--- config.mk ---
export PLATFORM = ihp-sg13g2
export DESIGN_NAME = adc_spi_engine
export DESIGN_NICKNAME = d
export VERILOG_FILES = /design/src/rtl/adc_spi_engine.sv
export SDC_FILE = /design/constraint.sdc
export NUM_CORES = 1
export LEC_CHECK = 0
export BUFFER_PORTS_ARGS = -buffer_cell sg13g2_buf_1
export CORE_MARGIN = 17
export CORE_UTILIZATION = 35
export DETAILED_ROUTE_END_ITERATION = 7
export HOLD_SLACK_MARGIN = 0.02
export PLACE_DENSITY = 0.5
export SYNTH_ARGS = -nofsm -noshare
export SYNTH_HDL_FRONTEND = slang
export SYNTH_SLANG_ARGS = --single-unit
--- constraint.sdc ---
create_clock -name aclk -period 2.2 [get_ports aclk]
set_clock_uncertainty 0.1 [all_clocks]
set_input_delay 0.44 -clock aclk [delete_from_list [all_inputs] [get_ports aclk]]
set_output_delay 0.44 -clock aclk [all_outputs]
set_load 0.02 [all_outputs]
--- src/rtl/adc_spi_engine.sv ---
// +----------------------------------------------------------------------------+
// | adc_spi_engine: AXI-Stream command word -> SPI mode-0 frame to the ADC     |
// | Optional: ADC_SPI_LOOPBACK_EN feeds sdo back to the receiver. Rev 1.0      |
// +----------------------------------------------------------------------------+
`default_nettype none

module adc_spi_engine #(
   parameter int CLK_DIV  = 4,
   parameter int CS_SETUP = 2,
   parameter int CS_HOLD  = 2,
   parameter int CS_GAP   = 4
) (
   input  logic        aclk,
   input  logic        aresetn,
   input  logic [31:0] s_axis_tdata,
   input  logic        s_axis_tvalid,
   output logic        s_axis_tready,
   output logic        spi_cs_n,
   output logic        spi_sck,
   output logic        spi_sdo,
   input  logic        spi_sdi,
   output logic [23:0] rx_data,
   output logic        rx_valid,
   output logic        busy
);

   typedef enum logic [2:0] {
      ST_IDLE  = 3'd0,
      ST_SETUP = 3'd1,
      ST_SHIFT = 3'd2,
      ST_HOLD  = 3'd3,
      ST_GAP   = 3'd4
   } state_t;

   localparam logic [7:0] c_setup   = 8'(CS_SETUP);
   localparam logic [7:0] c_div_m1  = 8'(CLK_DIV - 1);
   localparam logic [7:0] c_hold_m1 = 8'(CS_HOLD - 1);
   localparam logic [7:0] c_gap_m2  = (CS_GAP > 1) ? 8'(CS_GAP - 2) : 8'd0;
   localparam bit         c_has_gap = (CS_GAP > 1);

   state_t      state_q, state_d;
   logic [7:0]  cnt_q, cnt_d;
   logic [4:0]  bits_q, bits_d;
   logic [23:0] tx_q, tx_d;
   logic [23:0] rx_shift_q, rx_shift_d;
   logic [23:0] rx_data_q, rx_data_d;
   logic        rx_valid_q, rx_valid_d;
   logic        cs_n_q, cs_n_d;
   logic        sck_q, sck_d;
   logic        sdo_q, sdo_d;
   logic        tready_q, tready_d;
   logic        busy_q, busy_d;

   logic [5:0]  cmd_len;
   logic [4:0]  cmd_nbits;
   logic [23:0] cmd_aligned;
   logic        rx_in;

   // Left-align the payload so the first bit on the wire is always tx_q[23].
   assign cmd_len     = {1'b0, s_axis_tdata[28:24]} + 6'd1;
   assign cmd_nbits   = (cmd_len > 6'd24) ? 5'd24 : cmd_len[4:0];
   assign cmd_aligned = s_axis_tdata[23:0] << (5'd24 - cmd_nbits);

`ifdef ADC_SPI_LOOPBACK_EN
   logic unused_inputs;
   assign unused_inputs = ^{s_axis_tdata[31:29], spi_sdi};
   assign rx_in         = sdo_q;
`else
   logic unused_inputs;
   assign unused_inputs = ^s_axis_tdata[31:29];
   assign rx_in         = spi_sdi;
`endif

   always_comb begin
      state_d    = state_q;
      cnt_d      = cnt_q;
      bits_d     = bits_q;
      tx_d       = tx_q;
      rx_shift_d = rx_shift_q;
      rx_data_d  = rx_data_q;
      rx_valid_d = 1'b0;
      cs_n_d     = cs_n_q;
      sck_d      = sck_q;
      sdo_d      = sdo_q;
      case (state_q)
         ST_IDLE: begin
            if (s_axis_tvalid && tready_q) begin
               state_d    = ST_SETUP;
               cnt_d      = c_setup;
               bits_d     = cmd_nbits;
               tx_d       = cmd_aligned;
               sdo_d      = cmd_aligned[23];
               rx_shift_d = 24'd0;
               cs_n_d     = 1'b0;
            end
         end
         ST_SETUP: begin
            if (cnt_q == 8'd0) begin
               state_d = ST_SHIFT;
               cnt_d   = c_div_m1;
            end else begin
               cnt_d = cnt_q - 8'd1;
            end
         end
         ST_SHIFT: begin
            if (cnt_q != 8'd0) begin
               cnt_d = cnt_q - 8'd1;
            end else if (!sck_q) begin
               sck_d      = 1'b1;
               cnt_d      = c_div_m1;
               rx_shift_d = {rx_shift_q[22:0], rx_in};
            end else begin
               sck_d = 1'b0;
               cnt_d = c_div_m1;
               if (bits_q == 5'd1) begin
                  state_d = ST_HOLD;
                  cnt_d   = c_hold_m1;
               end else begin
                  bits_d = bits_q - 5'd1;
                  tx_d   = {tx_q[22:0], 1'b0};
                  sdo_d  = tx_q[22];
               end
            end
         end
         ST_HOLD: begin
            if (cnt_q == 8'd0) begin
               cs_n_d     = 1'b1;
               sdo_d      = 1'b0;
               rx_data_d  = rx_shift_q;
               rx_valid_d = 1'b1;
               cnt_d      = c_gap_m2;
               state_d    = c_has_gap ? ST_GAP : ST_IDLE;
            end else begin
               cnt_d = cnt_q - 8'd1;
            end
         end
         ST_GAP: begin
            // The IDLE cycle that follows is the last cs_n-high cycle of the gap.
            if (cnt_q == 8'd0) begin
               state_d = ST_IDLE;
            end else begin
               cnt_d = cnt_q - 8'd1;
            end
         end
         default: state_d = ST_IDLE;
      endcase
      tready_d = (state_d == ST_IDLE);
      busy_d   = (state_d != ST_IDLE);
   end

   always_ff @(posedge aclk) begin
      if (!aresetn) begin
         state_q    <= ST_IDLE;
         cnt_q      <= 8'd0;
         bits_q     <= 5'd0;
         tx_q       <= 24'd0;
         rx_shift_q <= 24'd0;
         rx_data_q  <= 24'd0;
         rx_valid_q <= 1'b0;
         cs_n_q     <= 1'b1;
         sck_q      <= 1'b0;
         sdo_q      <= 1'b0;
         tready_q   <= 1'b0;
         busy_q     <= 1'b0;
      end else begin
         state_q    <= state_d;
         cnt_q      <= cnt_d;
         bits_q     <= bits_d;
         tx_q       <= tx_d;
         rx_shift_q <= rx_shift_d;
         rx_data_q  <= rx_data_d;
         rx_valid_q <= rx_valid_d;
         cs_n_q     <= cs_n_d;
         sck_q      <= sck_d;
         sdo_q      <= sdo_d;
         tready_q   <= tready_d;
         busy_q     <= busy_d;
      end
   end

   assign s_axis_tready = tready_q;
   assign spi_cs_n      = cs_n_q;
   assign spi_sck       = sck_q;
   assign spi_sdo       = sdo_q;
   assign rx_data       = rx_data_q;
   assign rx_valid      = rx_valid_q;
   assign busy          = busy_q;

endmodule

`default_nettype wire

==> results of run 1 <==
## registers in the layout, summed over array words and instances, names as in the netlist
register,flops
spi_sdo,1
rx_valid,1
spi_cs_n,1
busy,1
spi_sck,1
state_q,3
s_axis_tready,1
rx_data,24
tx_q,23
cnt_q,8
rx_shift_q,24
bits_q,5
## per-layer routing
metal   vias up  track usage  wire, µm
Metal1     3063            -         -
Metal5        -            0        33
Metal3      132        0.112     10300
Metal4        3      0.00344       756
Metal2     2637        0.181     12500
## worst max-delay path, delay by kind of cell, from the launching register on
family / cells / cell delay (ns)
buf+inv: 5 / 0.90
simple gates: 3 / 0.42
compound gates: 1 / 0.09
flops: 1 / 0.26
## final cells by class
cell class	instances	area [µm²]
flip-flops and latches	93	4560
clock inverters	3	16.3
fillers	1994	17900
inverters	19	103
clock buffers	17	749
repair buffers	162	1240
multi-input cells	586	5600
tie cells	93	675
## Yosys cell counts (11+ instances only)
library cell / instances
nor2_1: 47
nor2b_1: 11
nand2_1: 98
nand2b_1: 49
buf_8: 11
buf_2: 22
o21ai_1: 74
nand3_1: 35
buf_1: 31
a21o_1: 20
inv_1: 19
a221oi_1: 22
dfrbpq_1: 93
a21oi_1: 90
nor3_1: 17
mux2_1: 14
a22oi_1: 32
or2_1: 19
and2_1: 19
## metrics by stage
step	setup WS [ns]	utilization
after detailed placement	0.154	0.395
after global routing	0.0538	0.420
after global placement	0.195	0.395
after floorplan	0.545	-
final	0.270	0.420
after CTS	0.276	0.420
## kinds of logic after synthesis
group,count (synthesis)
simple gates,323
compound gates,242
flops,93
buf+inv,89
mux,15
xor+xnor,6
other cells,1
## where the power goes
part	total (µW)	internal, µW	switching (µW)
logic	867	328	539
registers	2480	2430	51.8
clock network	1610	1090	519
## worst max-delay path by stage
stage / from / endpoint / slack (ns) / cells past startpoint
finish: state_q[1] / rx_shift_q[21] / 0.27 / 9
global route: state_q[1] / rx_shift_q[21] / 0.05 / 9
CTS: state_q[1] / rx_shift_q[17] / 0.28 / 9
detailed placement: s_axis_tdata[24] / tx_q[17] / 0.15 / 11
global placement: s_axis_tdata[24] / tx_q[17] / 0.19 / 11
floorplan: s_axis_tdata[27] / tx_q[15] / 0.54 / 10
==> qor.csv, run 1 <==
metric;value;unit
ys_warn_count;1;
dp.cells;953;
final_net_count;1008;
synth_compound_area_frac;0.223;
reg2reg_from;state_q[1];
power;4960;µW
synth-xor-area-share;0.00787;
clkSlewWorstSetupHoldPaths;0.03;ns
die_h;212;µm
maxCapViolations;0;
period_share;0.877;
cts_resized;0;
min_to;cnt_q[7];
synthesis.area;0.0111;mm²
layout_min_cycle_time;1.93;ns
synth.distinct_cells;39;
cts-root-buf;buf_8;
hold_ws;0.179;ns
dieArea;0.0449;mm²
drtIter0Drc;352;
drv_fanout;1;
finalInstanceArea;0.0129;mm²
cpMostUsedCell;buf_1;
path_cells;nor2b_2 -> nor2b_1 -> buf_1 -> buf_1 -> buf_1 -> buf_1 -> buf_1 -> nand3_1 -> a21oi_1;
wl_per_cell;24.3;µm
hp-start;cnt_q[7];
grt_pass1_vias;5989;
netlist_instances;769;
cp.arrival;1.99;ns
status;complete, but fails checks;
grt_usage;0.0721;
slew_violations;0;
tap_cells;0;
port_buffers;62;
vias_per_cell;6.00;
grt-ovfl-total;0;
clock_path_buffers;2;
synth_area_leaders;dfrbpq_1 (41%), a21oi_1 (7.4%), nand2_1 (6.4%);
rr_endpoint;rx_shift_q[21];
r2r_cells;9;
synth_ff_type;dfrbpq_1;
dpl.hpwl;19000;µm
num_rows;46;
wirelength;23700;µm
ys_seq_area_frac;0.412;
path_class;register to register;
yosysTopAreaCell;dfrbpq_1;
vias;5835;
place_congestion;0.508;
final_cell_mix;buf_1 (152), nand2_1 (98), dfrbpq_1 (93), tiehi (93), a21oi_1 (90);
worstPathRequired;2.26;ns
r2r_slack;0.27;ns
stdcell_count;973;
hold_depth;2;
start_util;0.359;
final-setup-viol-count;0;
antenna_found_initial;0;
htreeDepth;4;
worst_pin_slew;0.506;ns
grt_first_pass_wirelength;38100;µm
leakagePower;1.16;µW
crit_path_max_fanout;8;
min_path_type;register to register;
crit_path_end_kind;register;
insertion_delay;0.31;ns
coreArea;0.0308;mm²
synth_simple_gate_area_share;0.249;
rsz0062_at_grt;no;
drc;0;
synthMuxAreaShare;0.0264;
finalHoldViolCount;0;
cts_hold_buf;0;
syn_avg_cell_area;14.4;µm²
ir_drop;0.0121;V
syn2layout_area_growth;16.9;%
cts_setup_buffers;0;
numCtsBuffers;17;
slowest_stage;dfrbpq_1;
boundaryPins;66;
drt_first_pass_iters;5;
final_common_cell;buf_1;
slew-limit-headroom;0.798;
power_density;383;mW/mm²
critPathMaxStageDelay;0.26;ns
tritoncts;built;
synth_comb_area_leader;simple AND/OR/NAND/NOR gates;
ys_seq_elements;93;
layout-drive-gt1-share;0.0391;
placedInstanceArea;0.0122;mm²
max_freq;518;MHz
yosysTopAreaCellShare;0.412;
num_antenna_cells;0;
grt_max_degree;17;
violations;max-fanout violations;
setup_tns;0;ns
ant_nets;0;
cts.sinks;93;
dieWidth;212;µm
startpoint_type;register;
(Power assumes the default switching activity.)
==> run 2: changes to the inputs <==
- ABC_CLOCK_PERIOD_IN_PS: unset -> 2200
- CORE_MARGIN: 17 -> 18
==> run 2 against run 1 <==
Net effect:
- the flow still finishes with violations (max-fanout violations)
- register-to-register slack about the same
- sequential cell count unchanged
- utilization decreased by 0.33 points
- critical endpoint is now rx_shift_q[16]
==> qor.csv, run 2 (synthesis gave the netlist of run 1 again) <==
metric;value;unit
status;complete, but fails checks;
violations;max-fanout violations;
crit_buf_inv;1;
max_freq;521;MHz
finalHoldViolCount;0;
setup_tns;0;ns
final_net_count;1006;
num_antenna_cells;0;
wl_per_cell;24.4;µm
maxCapViolations;0;
cts_hold_buf;0;
layout_min_cycle_time;1.92;ns
drt_first_pass_iters;5;
period_share;0.873;
cts_resized;0;
wirelength;23700;µm
final_common_cell;buf_1;
cts.sinks;93;
tap_cells;0;
num_rows;46;
register_area;0.00456;mm²
place_congestion;0.503;
vias;5858;
worst_pin_slew;0.382;ns
numCtsBuffers;17;
cts_setup_buffers;0;
antenna_found_initial;0;
path_cells;nor4_2 -> and4_1 -> nand2_2 -> o21ai_1 -> buf_1 -> nand3_1 -> a21oi_1;
grt_first_pass_wirelength;37900;µm
critPathMaxStageDelay;0.34;ns
path_delay_family;simple AND/OR/NAND/NOR gates;
grt_max_degree;17;
finalInstanceArea;0.0129;mm²
crit_path_end_kind;register;
clock_path_buffers;2;
final_cell_mix;buf_1 (154), nand2_1 (98), dfrbpq_1 (93), tiehi (93), a21oi_1 (90);
placedInstanceArea;0.0121;mm²
leakagePower;1.17;µW
startpoint_type;register;
nFillCells;1997;
layout-drive-gt1-share;0.0350;
worstPathRequired;2.26;ns
boundaryPins;66;
die_h;214;µm
multi_input_area;0.00560;mm²
slowest_stage;o21ai_1;
cp.arrival;1.98;ns
crit_path_max_fanout;8;
htreeDepth;4;
vias_per_cell;6.03;
dpl.hpwl;19200;µm
drc;0;
ir_drop;0.00596;V
start_util;0.359;
drv_fanout;1;
clkSlewWorstSetupHoldPaths;0.03;ns
grt-ovfl-total;0;
cts-root-buf;buf_8;
dieWidth;214;µm
tritoncts;built;
syn2layout_area_growth;16.3;%
ant_nets;0;
grt_pass1_vias;6018;
drtIter0Drc;438;
grt_usage;0.0703;
final-setup-viol-count;0;
insertion_delay;0.30;ns
coreArea;0.0309;mm²
dieArea;0.0457;mm²
slew_violations;0;
power_density;382;mW/mm²
path_class;register to register;
slew-limit-headroom;0.848;
port_buffers;62;
min_path_type;register to register;
rsz0062_at_grt;no;
==> run 2: per-stage QoR <==
step | total power [µW] | hold slack [ns] | cells | util | setup slack [ns]
2_1_floorplan | 3220 | 0.149 | 861 | - | 0.545
3_3_place_gp | 3330 | 0.164 | 951 | 0.392 | 0.257
3_5_place_dp | 3340 | 0.175 | 951 | 0.392 | 0.177
4_1_cts | 4960 | 0.183 | 971 | 0.417 | 0.246
5_1_grt | 5130 | 0.197 | 971 | 0.417 | 0.101
6_report | 4920 | 0.177 | 971 | 0.417 | 0.280
==> run 2: power by group <==
part	switching [µW]	internal (µW)	total, µW
logic	535	306	841
registers	50.3	2430	2480
clock network	503	1090	1600
total	1090	3830	4920
==> run 2: worst min-delay path, cell delays in order, from the launching register on <==
cell	delay, ns
dfrbpq_1	0.18
nand2_1	0.04
a21oi_1	0.03
==> run 2: path summary, 6_finish.rpt <==
check             slack [ns]  cells past startpoint        endpoint     start
setup / recovery        0.28                      7  rx_shift_q[16]  cnt_q[0]
hold / removal          0.18                      2        cnt_q[7]  cnt_q[7]
setup reg to reg        0.28                      7  rx_shift_q[16]  cnt_q[0]
hold reg to reg         0.18                      2        cnt_q[7]  cnt_q[7]
==> run 2: cell type report <==
type	count	area share
clock inverter	3	0.00127
clock buffer	17	0.0582
tie	93	0.0524
timing repair buffer	160	0.0914
inverter	19	0.00803
multi-input combinational	586	0.435
sequential	93	0.354
==> run 2: routing by layer <==
layer   track usage  part of all wire  up-vias  wire length [µm]
Metal5            0           0.00013        -                 3
Metal2        0.174              0.51     2641             12100
Metal1            -                 -     3056                 -
Metal3        0.110              0.44      157             10500
Metal4      0.00416             0.046        4              1100
